## src/rtl/mem_recall_ctrl_pkg.sv

```systemverilog
// Shared types, default button codes and width helpers for the memory-command
// controller. No ports; imported by the interface, the timer and the controller.
package mem_ctrl_pkg;

  localparam int unsigned DEF_BTN_W = 5;

  typedef enum logic {
    IDLE  = 1'b0,
    COUNT = 1'b1
  } state_t;

  localparam logic [DEF_BTN_W-1:0] RECALL_CODE = 5'b10010;
  localparam logic [DEF_BTN_W-1:0] STORE_CODE  = 5'b10001;
  localparam logic [DEF_BTN_W-1:0] CLEAR_CODE  = 5'b10100;

  // Width of the slot index; at least one bit even for a single slot.
  function automatic int unsigned slot_w(input int unsigned slots);
    return (slots <= 1) ? 1 : $clog2(slots);
  endfunction

endpackage

```

## src/rtl/mem_recall_ctrl_if.sv

```systemverilog
// Button-pulse / memory-command bundle between the input manager (master)
// and the memory-command controller (slave).
//   buttonPulse : one-cycle pulse code, 0 when idle
//   ld_m/st_m/clr_m : one-cycle load/store/clear strobes
//   slot        : selected memory slot
//   pending     : recall selection in progress
interface mem_recall_ctrl_if #(
  parameter int unsigned BTN_W = 5,
  parameter int unsigned SW    = 2
);
  logic [BTN_W-1:0] buttonPulse;
  logic             ld_m;
  logic             st_m;
  logic             clr_m;
  logic [SW-1:0]    slot;
  logic             pending;

  modport master (
    output buttonPulse,
    input  ld_m, st_m, clr_m, slot, pending
  );

  modport slave (
    input  buttonPulse,
    output ld_m, st_m, clr_m, slot, pending
  );
endinterface

```

## src/rtl/mem_recall_ctrl_timer.sv

```systemverilog
// Reloadable down-counter measuring the multi-press window.
//   clk, reset : clock and synchronous active-high reset
//   load       : reload to WINDOW-1
//   expired    : counter has reached zero
module press_window_timer #(
  parameter int unsigned WINDOW = 16
) (
  input  logic clk,
  input  logic reset,
  input  logic load,
  output logic expired
);
  localparam int unsigned TW = $clog2(WINDOW + 1);

  logic [TW-1:0] timer;

  // Saturates at zero; only consulted by the controller while collecting presses.
  always_ff @(posedge clk) begin
    if (reset) begin
      timer <= '0;
    end else if (load) begin
      timer <= TW'(WINDOW - 1);
    end else if (timer != '0) begin
      timer <= timer - TW'(1);
    end
  end

  assign expired = (timer == '0);

endmodule

```

## src/rtl/mem_recall_ctrl.sv

```systemverilog
// Memory-command controller: decodes button pulses into registered load,
// store and clear strobes; repeated recall presses within a window select
// one of SLOTS memory slots.
//   clk, reset : clock and synchronous active-high reset
//   bus        : slave side of mem_recall_ctrl_if (buttonPulse in; ld_m,
//                st_m, clr_m, slot, pending out, all registered)
module mem_recall_ctrl #(
  parameter int unsigned          BTN_W       = 5,
  parameter int unsigned          SLOTS       = 4,
  parameter int unsigned          WINDOW      = 16,
  parameter logic [BTN_W-1:0]     RECALL_CODE = BTN_W'(mem_ctrl_pkg::RECALL_CODE),
  parameter logic [BTN_W-1:0]     STORE_CODE  = BTN_W'(mem_ctrl_pkg::STORE_CODE),
  parameter logic [BTN_W-1:0]     CLEAR_CODE  = BTN_W'(mem_ctrl_pkg::CLEAR_CODE)
) (
  input logic              clk,
  input logic              reset,
  mem_recall_ctrl_if.slave bus
);
  import mem_ctrl_pkg::*;

  localparam int unsigned SW = slot_w(SLOTS);

  // Elaboration-time parameter sanity.
  if (RECALL_CODE == STORE_CODE || RECALL_CODE == CLEAR_CODE ||
      STORE_CODE == CLEAR_CODE) begin : g_code_clash
    $error("mem_recall_ctrl: button codes must be pairwise distinct");
  end
  if (SLOTS < 1 || WINDOW < 1) begin : g_param_range
    $error("mem_recall_ctrl: SLOTS and WINDOW must be at least 1");
  end

  state_t        state;
  logic [SW-1:0] presses;
  logic [SW-1:0] slot_q;
  logic          ld_q, st_q, clr_q, pending_q;
  logic          is_recall, is_store, is_clear;
  logic          timer_expired;

  assign is_recall = (bus.buttonPulse == RECALL_CODE);
  assign is_store  = (bus.buttonPulse == STORE_CODE);
  assign is_clear  = (bus.buttonPulse == CLEAR_CODE);

  // Every recall press (re)opens the window.
  press_window_timer #(.WINDOW(WINDOW)) u_timer (
    .clk     (clk),
    .reset   (reset),
    .load    (is_recall),
    .expired (timer_expired)
  );

  // Command FSM with registered strobes; strobes default low each cycle.
  always_ff @(posedge clk) begin
    if (reset) begin
      state     <= IDLE;
      presses   <= '0;
      slot_q    <= '0;
      ld_q      <= 1'b0;
      st_q      <= 1'b0;
      clr_q     <= 1'b0;
      pending_q <= 1'b0;
    end else begin
      ld_q  <= 1'b0;
      st_q  <= 1'b0;
      clr_q <= 1'b0;
      unique case (state)
        IDLE: begin
          if (is_recall) begin
            state     <= COUNT;
            presses   <= '0;
            pending_q <= 1'b1;
          end else if (is_store) begin
            st_q <= 1'b1;
          end else if (is_clear) begin
            clr_q  <= 1'b1;
            slot_q <= '0;
          end
        end
        COUNT: begin
          // A recall on the expiry cycle extends the window instead of firing.
          if (is_recall) begin
            presses <= (presses == SW'(SLOTS - 1)) ? '0 : presses + SW'(1);
          end else if (is_clear) begin
            clr_q     <= 1'b1;
            slot_q    <= '0;
            state     <= IDLE;
            pending_q <= 1'b0;
          end else if (timer_expired) begin
            ld_q      <= 1'b1;
            slot_q    <= presses;
            state     <= IDLE;
            pending_q <= 1'b0;
          end
        end
        default: state <= IDLE;
      endcase
    end
  end

  assign bus.ld_m    = ld_q;
  assign bus.st_m    = st_q;
  assign bus.clr_m   = clr_q;
  assign bus.slot    = slot_q;
  assign bus.pending = pending_q;

endmodule

```

## src/flat_wrapper.sv

```systemverilog
// flat-port wrapper written by rule: the top's interface ports become plain ports
module mem_recall_ctrl_flat import mem_ctrl_pkg::*;
#(
  parameter int unsigned          BTN_W       = 5,
  parameter int unsigned          SLOTS       = 4,
  parameter int unsigned          WINDOW      = 16,
  parameter logic [BTN_W-1:0]     RECALL_CODE = BTN_W'(mem_ctrl_pkg::RECALL_CODE),
  parameter logic [BTN_W-1:0]     STORE_CODE  = BTN_W'(mem_ctrl_pkg::STORE_CODE),
  parameter logic [BTN_W-1:0]     CLEAR_CODE  = BTN_W'(mem_ctrl_pkg::CLEAR_CODE)
)
  (clk, reset, bus_buttonPulse, bus_ld_m, bus_st_m, bus_clr_m, bus_slot, bus_pending);
  mem_recall_ctrl_if #(.BTN_W(BTN_W), .SW(2)) bus_i ();
  input logic clk;
  input logic reset;
  input wire logic [$bits(bus_i.buttonPulse)-1:0] bus_buttonPulse;
  output wire logic [$bits(bus_i.ld_m)-1:0] bus_ld_m;
  output wire logic [$bits(bus_i.st_m)-1:0] bus_st_m;
  output wire logic [$bits(bus_i.clr_m)-1:0] bus_clr_m;
  output wire logic [$bits(bus_i.slot)-1:0] bus_slot;
  output wire logic [$bits(bus_i.pending)-1:0] bus_pending;
  assign bus_i.buttonPulse = bus_buttonPulse;
  assign bus_ld_m = bus_i.ld_m;
  assign bus_st_m = bus_i.st_m;
  assign bus_clr_m = bus_i.clr_m;
  assign bus_slot = bus_i.slot;
  assign bus_pending = bus_i.pending;
  mem_recall_ctrl #(.BTN_W(BTN_W), .SLOTS(SLOTS), .WINDOW(WINDOW), .RECALL_CODE(RECALL_CODE), .STORE_CODE(STORE_CODE), .CLEAR_CODE(CLEAR_CODE)) u_core (.clk(clk), .reset(reset), .bus(bus_i));
endmodule
```

## config.mk

```make
export PLATFORM = ihp-sg13g2
export DESIGN_NAME = mem_recall_ctrl_flat
export DESIGN_NICKNAME = d
export VERILOG_FILES = /design/src/rtl/mem_recall_ctrl_pkg.sv /design/src/rtl/mem_recall_ctrl_if.sv /design/src/rtl/mem_recall_ctrl_timer.sv /design/src/rtl/mem_recall_ctrl.sv /design/src/flat_wrapper.sv
export SDC_FILE = /design/constraint.sdc
export NUM_CORES = 1
export LEC_CHECK = 0
export BUFFER_PORTS_ARGS = -buffer_cell sg13g2_buf_2
export CORE_AREA = 18 18 81 84
export CTS_CLUSTER_DIAMETER = 40
export DETAILED_ROUTE_END_ITERATION = 7
export DIE_AREA = 0 0 99 102
export HOLD_SLACK_MARGIN = 0.15
export PLACE_DENSITY_LB_ADDON = 0.25
export SETUP_SLACK_MARGIN = 0.15
export SLEW_MARGIN = 40
export SYNTH_ARGS = -nofsm -noshare
export SYNTH_HDL_FRONTEND = slang
export SYNTH_SLANG_ARGS = --single-unit
```

## constraint.sdc

```tcl
create_clock -name clk -period 1.4 [get_ports clk]
set_clock_uncertainty 0.1 [all_clocks]
set_input_delay 0.35 -clock clk [delete_from_list [all_inputs] [get_ports clk]]
set_output_delay 0.35 -clock clk [all_outputs]
set_load 0.02 [all_outputs]
```

# [Yosys cells after proc, flatten, opt, wreduce, memory -nomap -nowiden]
# Index checks and enable logic that the tools add are counted.
[word_totals] word_cells=62 regBits=14 input_bits=7
[op_classes] n_mux=30 n_bitwise=1 reduce_logical=9 eq_ne=11 n_addsub=2
[op_table] op="$mux W2" n=9
[op_table] op="$eq A5 B5 Y1 const B" n=3
[op_table] op="$mux W1" n=14
[op_table] op="$mux W4" n=2
[op_table] op="$ne A2 B2 Y1 const B" n=4
[op_table] op="$pmux W2 S2" n=2
[op_table] op="$pmux W1 S2" n=3
[op_table] op="$logic_not A5 Y1" n=1
[op_table] op="$reduce_and A5 Y1" n=1
[op_table] op="$reduce_bool A5 Y1" n=1
[op_table] op="$sub A5 B1 Y5 const B" n=1
[op_table] op="$ne A2 B1 Y1 const B" n=2
[op_table] op="$reduce_or A4 Y1" n=1
[op_table] op="$ne A3 B3 Y1 const B" n=1
[op_table] op="$reduce_and A3 Y1" n=1
[op_table] op="$reduce_or A3 Y1" n=1
[op_table] op="$add A2 B1 Y2 const B" n=1
[op_table] op="$eq A2 B2 Y1 const B" n=1
[op_table] op="$reduce_and A2 Y1" n=1
[op_table] op="$reduce_bool A2 Y1" n=1
[op_table] op="$reduce_or A2 Y1" n=1
[op_table] op="$not A1 Y1" n=1

# [Logic depth before layout (Yosys ltp)]
# Gate-level depths: netlist (run 1).
[logic_depth] word_depth=5 depth_mapped=5 ltp_nobuf=4

# [By module]
# Synthesis (run 1) repeated with hierarchy kept, for this count alone.
[unflattened] cells_unflattened=75 hier_area_um2=1284.5
[modules_own_cells] module="mem_recall_ctrl" cells_per_inst=49 area_each_um2=827.3 n_inst=1
[modules_own_cells] module="press_window_timer" cells_per_inst=26 area_each_um2=457.2 n_inst=1

# [Worst setup path after synthesis (run 1)]
# Ideal clock, no wire load.
[synth_timing] path_type="input to register" startpoint="input bus_buttonPulse[3]" endpoint="register u_core.presses[1]" path_buffers=1 path_stages=5 arrival_ns=0.922 slack_ns=0.252 cell_sequence="nand2b_2 -> or4_2 -> buf_2 -> o21ai_1 -> a21oi_1"
[synth_via] elab_chain_len=3 word_cells_on_any_way=4
[synth_rtl] element="start: declaration" line="flat_wrapper.sv:15" rtl="input wire logic [$bits(bus_i.buttonPulse)-1:0] bus_buttonPulse;"
[synth_rtl] element="$eq A5 B5 Y1 (*)" line="mem_recall_ctrl.sv:39" rtl="assign is_recall = (bus.buttonPulse == RECALL_CODE);"
[synth_rtl] element="$ne A2 B2 Y1 (no source line) / $ne A2 B1 Y1 (equally long branches)"
[synth_rtl] element="$reduce_and A2 Y1 (no source line) (*)"
[synth_rtl] element="end signal: assignment" line="mem_recall_ctrl.sv:81" rtl="presses <= (presses == SW'(SLOTS - 1)) ? '0 : presses + SW'(1);"
[synth_rtl] element="end: declaration" line="mem_recall_ctrl.sv:33" rtl="logic [SW-1:0] presses;"
# Every way passes the cells marked *; elsewhere a longest branch is shown, timed or not.
# A chain may end at the register's enable or synchronous reset.

# [Worst setup path in the final report (run 1)]
# Same ends and word-level chain as after synthesis.

==> results of run 1 <==
==> power by group <==
group	total, W	internal [W]	switching (W)
Combinational	0.0000887	0.0000382	0.0000505
Clock	0.000116	0.0000431	0.0000730
Sequential	0.000571	0.000558	0.0000131
==> sequential cells by signal, summed over array words and instances (netlist names) <==
name,cells
u_core.presses,2
u_core.bus.pending,1
u_core.bus.ld_m,1
u_core.bus.clr_m,1
u_core.bus.st_m,1
u_core.u_timer.timer,5
u_core.bus.slot,2
u_core.state,1
==> metal layers <==
layer / part of all wire (%) / wire length [um]
Metal2: 57 / 1130
Metal3: 42 / 833
Metal4: 1.6 / 31
Metal5: 0 / 0
==> cell usage in the layout (no fill, tap or decap), drive strengths merged <==
| master | n |
|---|---|
| or3 | 2 |
| nand3 | 1 |
| a221oi | 1 |
| nand4 | 3 |
| nor4 | 4 |
| nand3b | 1 |
| and2 | 1 |
| o21ai | 8 |
| nor2b | 3 |
| nand2 | 3 |
| nor2 | 5 |
| or4 | 1 |
| nor3 | 3 |
| inv | 5 |
| dfrbpq | 14 |
| mux2 | 1 |
| nand2b | 1 |
| tiehi | 14 |
| a21oi | 8 |
| or2 | 2 |
| buf | 18 |
==> logic make-up (layout without fill, tap and decap cells) <==
logic type / after synthesis / in the layout / synth area share, %
buf+inv: 7 / 23 / 3.57
simple gates: 30 / 30 / 25.0
mux: 1 / 1 / 1.49
flops: 14 / 14 / 56.3
other cells: 1 / 14 / 0.595
compound gates: 17 / 17 / 13.1
==> per-stage QoR <==
step | total power [W] | worst slack [ns] | instance area, um2
6_report | 0.000776 | 0.298 | 1460
5_1_grt | 0.000808 | 0.227 | 1460
4_1_cts | 0.000773 | 0.279 | 1460
3_5_place_dp | 0.000665 | 0.125 | 1430
3_3_place_gp | 0.000665 | 0.154 | 1430
2_1_floorplan | 0.000642 | 0.252 | 1310
==> worst min-delay path, cell delays in order (launching register included) <==
cell and delay (ns):
dfrbpq_1 0.20, a21oi_1 0.04, a221oi_1 0.04
==> worst paths after layout <==
| kind | startpoint | to | slack (ns) | cells after the start |
|---|---|---|---|---|
| min reg2reg | u_core.bus.pending$_SDFFE_PP0P_ | u_core.bus.pending$_SDFFE_PP0P_ | 0.21 | 2 |
| max | bus_buttonPulse[3] | u_core.presses[1]$_SDFFE_PP0P_ | 0.30 | 6 |
| min | u_core.bus.pending$_SDFFE_PP0P_ | u_core.bus.pending$_SDFFE_PP0P_ | 0.21 | 2 |
| max reg2reg | u_core.u_timer.timer[0]$_SDFFE_PP0P_ | u_core.bus.slot[0]$_SDFFE_PP0P_ | 0.35 | 4 |
==> final cells by class <==
type                    instances  area [um2]  share of cell area (%)
clock buffers                   3        27.2                    1.86
inverters                       5        27.2                    1.86
multi-input cells              48         490                    33.5
flip-flops and latches         14         686                    46.9
tie cells                      14         102                    6.95
repair buffers                 15         131                    8.93
==> flow_metrics.tcl, run 1 <==
set metrics [dict create \
    grt_use_total_pct 2.94 \
    htree_num_levels 1 \
    routabilityCongestion 0.436 \
    routedWlPerCell_um 20.1 \
    synthTopCellsByCount "14 x dfrbpq_1, 8 x a21oi_1, 8 x o21ai_1" \
    p_leak_nw 161 \
    totalWireLength_um 1990 \
    viasPerCell 5.66 \
    final_cells 99 \
    tightest_slew_ns 0.192 \
    fin_crit_ns 1.10 \
    chipWidth_um 99 \
    drv_fanout 0 \
    yosysMostFrequentCell "dfrbpq_1" \
    relSlewSlack_pct 92.4 \
    cp_num_buf_inv 2 \
    cts_root_buf "buf_2" \
    core_area_um2 4010 \
    synth_ff_type "dfrbpq_1" \
    cts_setup_buffers 0 \
    cp_max_fo 8 \
    grtUsagemetal2_pct 7.48 \
    cp_slowest_stage_delay_ns 0.19 \
    drive_above_1_share_pct 19.2 \
    metal4_usage_pct 0 \
    grtUsagemetal3_pct 4.57 \
    start_util_pct 30.4 \
    vias 560 \
    cts_hold_buf 0 \
    grt-ovfl-total 0 \
    required_ns 1.35 \
    drtAntennaViolNets 0 \
    critPathSlowestCell "buf_1" \
    status "finished, final reports clean" \
    worstSetupEndpointType "register" \
    maxSlewViolCount 0 \
    yosysUniqueCellTypes 23 \
    antennaDiodeCount 0 \
    n_fill_cell 267 \
    die_area_um2 10100 \
    post_cts_resized 0 \
    syn_area_um2 1220 \
    clkTransAtPathRegs_ns 0.07 \
    final_util_pct 36.5 \
    syn_inst 70 \
    clkSinkCount 14 \
    drtIter0Drc 41 \
    yosysWarnings 1 \
    tns_ns 0 \
    first_global_vias 555 \
    crit_arrival_ns 1.05 \
    clock_latency_ns 0.17 \
    tapCellCount 0 \
    yosys-top-cells-area "dfrbpq_1 56%, a21oi_1 6.0%, o21ai_1 6.0%" \
    cts_buffer_depth 2 \
    syn_to_final_growth_pct 19.9 \
    grt_busiest_layer "Metal2" \
    crit_family "simple AND/OR/NAND/NOR gates" \
    yosysTopAreaCell "dfrbpq_1" \
    rsz0062_at_grt "false" \
    post-route-period-util_pct 78.7 \
    irDropWorstVdd_mv 4.48 \
    hold_path_class "reg2reg" \
    ys_seq_area_share_pct 56.3 \
    critPathKind "in2reg" \
    num_io_pins 13 \
    syn_area_per_cell_um2 17.4 \
    fp.dieH_um 102 \
    antenna_found_initial 0 \
    setup_viol 0 \
    drc 0 \
    portBuffers 12 \
    final_nets 108 \
    hpwl_um 1570 \
    power_density_nw_per_um2 530 \
    grt_pass1_wl_um 3300 \
    fp-row-count 17 \
    whs_ns 0.206 \
    cp_cell_sequence "buf_2 -> nand2b_2 -> nor4_2 -> buf_1 -> nand4_1 -> a21oi_1" \
    fmax_ghz 0.908 \
    drtPass1Iterations 4 \
    yosysTopAreaCellShare_pct 56.3 \
    numCtsBuffers 3 \
    timing.final.hold_violations 0 \
    grt_max_degree 9 \
    max_cap_viol_count 0 \
    tritoncts "done" \
    ys_ff_latch 14 \
    dp_cells 96 \
    startpoint_type "input port" \
]
No activity file was read; power rests on OpenSTA's default activity.
==> run 2, diff against run 1 <==
Settings changed: ABC_AREA set to 1.
Clock period 1.4 ns to 0.9 ns, I/O delays scaled along.
==> run 2 against run 1 <==
  * The run now ends with setup timing unresolved
  * Clock power grew 72%
  * Core utilization grew 11 points
  * Critical path depth grew 1
  * Critical path type is now reg2reg
==> flow_metrics.tcl, run 2 <==
set metrics [dict create \
    mostFrequentLayoutCells "23 x buf_1, 14 x tiehi, 10 x buf_8, 10 x dfrbpq_1" \
    fp-row-count 17 \
    tightest_slew_ns 0.175 \
    cpMostUsedCell "nand3_1" \
    yosysMostFrequentCell "dfrbpq_1" \
    vias 581 \
    drtAntennaViolNets 0 \
    portBuffers 12 \
    routedWlPerCell_um 17.4 \
    drv_fanout 0 \
    drtIter0Drc 48 \
    viasPerCell 4.65 \
    largest_register_ff_count 5 \
    timing.final.hold_violations 0 \
    fmax_ghz 1.02 \
    hold_path_class "in2reg" \
    tritoncts "done" \
    hpwl_um 1640 \
    layout_commonest_cell "buf_1" \
    synth_ff_type "dfrbpq_1" \
    relSlewSlack_pct 93.0 \
    yosysUniqueCellTypes 18 \
    p_leak_nw 144 \
    chipWidth_um 99 \
    cp_max_fo 4 \
    yosysTopAreaCellShare_pct 58.4 \
    grt_use_total_pct 3.27 \
    syn_to_final_growth_pct 63.4 \
    yosysWarnings 1 \
    totalWireLength_um 2180 \
    worstSetupEndpointType "register" \
    start_util_pct 29.3 \
    maxSlewViolCount 0 \
    worst_slack_ns -0.0808 \
    syn_inst 71 \
    place_ws_ns -0.166 \
    whs_ns 0.159 \
    rsz0062_at_grt "true" \
    fin_crit_ns 0.981 \
    setup_viol 9 \
    drtPass1Iterations 3 \
    place_area_um2 1540 \
    drc 0 \
    cts_buffer_depth 2 \
    cp_cell_sequence "nor2_2 -> nand3_1 -> nor2b_2 -> nand3_1 -> buf_4 -> nand2_1 -> a21oi_1" \
    violations "setup timing" \
    core_area_um2 4010 \
    cp_slowest_stage_delay_ns 0.20 \
    ys_ff_latch 14 \
    antennaDiodeCount 0 \
    critPathKind "reg2reg" \
    clkTransAtPathRegs_ns 0.08 \
    crit_arrival_ns 0.95 \
    tapCellCount 0 \
    grt-ovfl-total 0 \
    fp.dieH_um 102 \
    required_ns 0.87 \
    yosysTopAreaCell "dfrbpq_1" \
    drive_above_1_share_pct 37.6 \
    startpoint_type "register" \
    grt_pass1_wl_um 3640 \
    critPathSlowestCell "dfrbpq_2" \
    post-route-period-util_pct 109 \
    first_global_vias 611 \
    routabilityCongestion 0.486 \
    max_cap_viol_count 0 \
    fin_area_um2 1920 \
    numCtsBuffers 3 \
    antenna_found_initial 0 \
    grt_max_degree 9 \
    clock_latency_ns 0.16 \
    num_io_pins 13 \
    ys_seq_area_share_pct 58.4 \
    synthTopCellsByCount "14 x dfrbpq_1, 10 x nor2_1, 9 x nor3_1" \
    syn_area_um2 1170 \
    power_density_nw_per_um2 901 \
    tns_ns -0.442 \
    irDropWorstVdd_mv 18.9 \
    final_nets 133 \
    status "complete, but fails checks" \
    yosys-top-cells-area "dfrbpq_1 58%, nor3_1 7.0%, nor2_1 6.2%" \
    cts_root_buf "buf_2" \
    cts_hold_buf 0 \
    die_area_um2 10100 \
    syn_area_per_cell_um2 16.5 \
    clkSinkCount 14 \
    htree_num_levels 1 \
    regMostFlops "u_core.u_timer.timer" \
]
[run 2: cell types whose count changed in the layout (fill, tap and decap cells not counted), sizes merged, moves of 2 or more]
cell   change
nor4       -4
xnor2      +2
or2        -2
nand2      +3
buf       +24
nor3       +6
inv        +4
a21oi      -3
o21ai      -6
nor2       +6
or3        -2
nand3      +4
[run 2: worst paths after layout]
path / from / to / slack, ns / depth (start not counted)
worst min-delay path: bus_buttonPulse[2] / u_core.bus.st_m$_SDFF_PP0_ / 0.16 / 3
worst max register to register: u_core.u_timer.timer[0]$_SDFFE_PP0P_ / u_core.bus.slot[0]$_SDFFE_PP0P_ / -0.08 / 7
worst min register to register: u_core.u_timer.timer[4]$_SDFFE_PP0P_ / u_core.u_timer.timer[4]$_SDFFE_PP0P_ / 0.20 / 2
worst max-delay path: u_core.u_timer.timer[0]$_SDFFE_PP0P_ / u_core.bus.slot[0]$_SDFFE_PP0P_ / -0.08 / 7
[run 2: worst max-delay path, delay by kind of cell (launching register included)]
family                 cells  cell delay (ns)
buffers and inverters      1             0.11
and+or+nand+nor            5             0.42
AOI/OAI and AO/OA          1             0.06
DFF                        1             0.20
[run 2: logic make-up (layout without fill, tap and decap cells)]
logic type                after synthesis  count (layout)  share of synthesized area [%]
AOI/OAI and AO/OA                       7               7                           5.41
xor gates and xnor gates                3               3                           3.71
buffers and inverters                  10              51                           5.41
DFF                                    14              14                           58.4
other                                   1              14                          0.618
and+or+nand+nor                        36              36                           26.4
[run 2: metrics by stage]
| step | std cells | utilization, % | power [W] |
|---|---|---|---|
| after global routing | 125 | 47.8 | 0.00182 |
| final | 125 | 47.8 | 0.00173 |
| after floorplan | 84 | - | 0.00122 |
| after CTS | 121 | 46.3 | 0.00169 |
| after detailed placement | 112 | 38.4 | 0.00139 |
| after global placement | 112 | 38.4 | 0.00139 |
[run 2: area by class of cell]
cell class / count / area, um2
tie: 14 / 102
timing repair buffer: 38 / 492
inverter: 9 / 85.3
fill: 249 / 2090
clock buffer: 4 / 34.5
multi-input combinational: 46 / 512
sequential: 14 / 693
[run 2: routing by layer]
metal | up-vias | track usage (%) | wire [um]
Metal1 | 338 | - | -
Metal2 | 237 | 9.45 | 1350
Metal3 | 6 | 4.16 | 797
Metal4 | 0 | 0.0470 | 24
Metal5 | - | 0 | 0
[run 2: timing repair]
action                                  in CTS  in global routing
setup buffers                                5                  4
resized for setup                           28                  7
pin swaps                                    5                  3
endpoints found under the setup margin      20                 20
[run 2: where the power goes]
part	internal (W)	switching, W
Combinational	0.000257	0.000308
Sequential	0.000943	0.0000204
Clock	0.0000795	0.000119
Total	0.00128	0.000447
==> run 3, diff against run 2 <==
Settings changed: SKIP_LAST_GASP set to 1.
==> run 3 against run 2 <==
  * The run still ends with setup timing unresolved
  * Via count decreased by 1.2%
  * Clock power about the same
  * Non-clock buffer count decreased by 2
  * Core utilization decreased by 1.9 points
  * Count of clock-buffer cells in the layout unchanged
  * Worst setup slack improved by 0.0097 ns
  * Hold slack improved by 0.015 ns
==> flow_metrics.tcl, run 3 (same netlist as run 2, synthesis figures left out) <==
set metrics [dict create \
    status "complete, but fails checks" \
    violations "setup timing" \
    first_global_vias 608 \
    relSlewSlack_pct 93.5 \
    largest_register_ff_count 5 \
    tightest_slew_ns 0.162 \
    drive_above_1_share_pct 34.1 \
    fin_crit_ns 0.971 \
    grt_use_total_pct 3.13 \
    fp.dieH_um 102 \
    grt_max_degree 9 \
    clkSinkCount 14 \
    worst_slack_ns -0.0711 \
    clock_latency_ns 0.17 \
    grt-ovfl-total 0 \
    portBuffers 12 \
    multi_input_area_um2 488 \
    hpwl_um 1640 \
    grt_pass1_wl_um 3510 \
    worstSetupEndpointType "register" \
    antennaDiodeCount 0 \
    p_leak_nw 146 \
    required_ns 0.87 \
    fp-row-count 17 \
    setup_viol 9 \
    cp-endpoint "u_core.bus.slot[1]$_SDFFE_PP0P_" \
    max_cap_viol_count 0 \
    seq_area_um2 693 \
    cts_buffer_depth 2 \
    fin_area_um2 1840 \
    rsz0062_at_grt "true" \
    critPathKind "reg2reg" \
    start_util_pct 29.3 \
    regMostFlops "u_core.u_timer.timer" \
    r2r_slack_ns -0.07 \
    drtPass1Iterations 4 \
    place_ws_ns -0.166 \
    mostFrequentLayoutCells "21 x buf_1, 14 x tiehi, 10 x dfrbpq_1, 9 x buf_2, 8 x buf_8" \
    final_nets 131 \
    hold_path_class "in2reg" \
    startpoint_type "register" \
    clkTransAtPathRegs_ns 0.08 \
    critPathLaunch "u_core.u_timer.timer[0]$_SDFFE_PP0P_" \
    die_area_um2 10100 \
    totalWireLength_um 2070 \
    tapCellCount 0 \
    post-route-period-util_pct 108 \
    viasPerCell 4.67 \
    maxSlewViolCount 0 \
    routedWlPerCell_um 16.9 \
    regToRegStartpoint "u_core.u_timer.timer[0]$_SDFFE_PP0P_" \
    drtIter0Drc 44 \
    cts_root_buf "buf_2" \
    crit_arrival_ns 0.94 \
    irDropWorstVdd_mv 4.99 \
    drtAntennaViolNets 0 \
    chipWidth_um 99 \
    antenna_found_initial 0 \
    drv_fanout 0 \
    num_io_pins 13 \
    fmax_ghz 1.03 \
    timing.final.hold_violations 0 \
    cp_max_fo 4 \
    routabilityCongestion 0.486 \
    syn_to_final_growth_pct 57.0 \
    r2r_end "u_core.bus.slot[1]$_SDFFE_PP0P_" \
    drc 0 \
    place_area_um2 1540 \
    reg2reg_depth 7 \
    numCtsBuffers 3 \
    power_density_nw_per_um2 924 \
    n_fill_cell 254 \
    htree_num_levels 1 \
    core_area_um2 4010 \
    tritoncts "done" \
    final_util_pct 46.0 \
    layout_commonest_cell "buf_1" \
    vias 574 \
    cts_hold_buf 0 \
]
==> run 3: changes by cell type in the layout (fill, tap and decap cells not counted), moves of 2 or more <==
cell and delta:
buf_2 +2, nor2_1 +2, nor2_2 -2, buf_1 -2
buf_8 -2
==> run 3: worst min path at each step <==
| stage | start | end | slack (ns) | cells past startpoint |
|---|---|---|---|---|
| 2_1_floorplan | u_core.u_timer.timer[4]$_SDFFE_PP0P_ | u_core.u_timer.timer[4]$_SDFFE_PP0P_ | 0.15 | 2 |
| 3_3_place_gp | u_core.u_timer.timer[4]$_SDFFE_PP0P_ | u_core.u_timer.timer[4]$_SDFFE_PP0P_ | 0.17 | 2 |
| 3_5_place_dp | u_core.u_timer.timer[4]$_SDFFE_PP0P_ | u_core.u_timer.timer[4]$_SDFFE_PP0P_ | 0.18 | 2 |
| 4_1_cts | bus_buttonPulse[2] | u_core.bus.st_m$_SDFF_PP0_ | 0.17 | 3 |
| 5_1_grt | bus_buttonPulse[2] | u_core.bus.st_m$_SDFF_PP0_ | 0.17 | 3 |
| 6_report | bus_buttonPulse[2] | u_core.bus.st_m$_SDFF_PP0_ | 0.17 | 3 |
==> run 3: final cells by class <==
cell class                      instances  area share, %
Clock buffer                            4           1.87
Inverter                                9           4.23
Sequential cell                        14           37.6
Multi-Input combinational cell         46           26.5
Timing Repair Buffer                   36           24.3
Tie cell                               14           5.51
==> run 3: metrics by stage <==
stage                     setup TNS, ns  power (W)  hold WS (ns)  cells
after floorplan                -0.00597    0.00122         0.155     84
after global placement            -1.57    0.00139         0.170    112
after detailed placement          -1.72    0.00139         0.180    112
after CTS                        -0.271    0.00167         0.170    121
after global routing              -1.06    0.00179         0.169    123
final                            -0.365    0.00170         0.173    123
==> run 3: critical path, stage by stage, from the launching register on <==
cell      delay (ns)
dfrbpq_2        0.20
nor2_2          0.06
nand3_1         0.12
nor2b_2         0.10
nand3_1         0.09
buf_4           0.11
nand2_1         0.04
a21oi_1         0.05
==> run 3: routing by layer <==
metal	wire length [um]	vias up	global-route usage, %
Metal5	0	-	0
Metal4	28	0	0.0470
Metal3	786	6	4.16
Metal2	1260	235	8.79
Metal1	-	333	-
==> run 3: power breakdown <==
part / switching [W] / internal (W) / total [W]
combinational: 0.000293 / 0.000248 / 0.000542
sequential: 0.0000201 / 0.000944 / 0.000964
clock: 0.000119 / 0.0000794 / 0.000198
total: 0.000432 / 0.00127 / 0.00170
==> run 3: what timing repair did <==
| action | 4_1_cts | 5_1_grt |
|---|---|---|
| setup buffers | 5 | 2 |
| pin swaps | 4 | 2 |
| endpoints found under the hold margin | 0 | 0 |
| resized for setup | 19 | 8 |
| setup endpoints to repair | 20 | 20 |
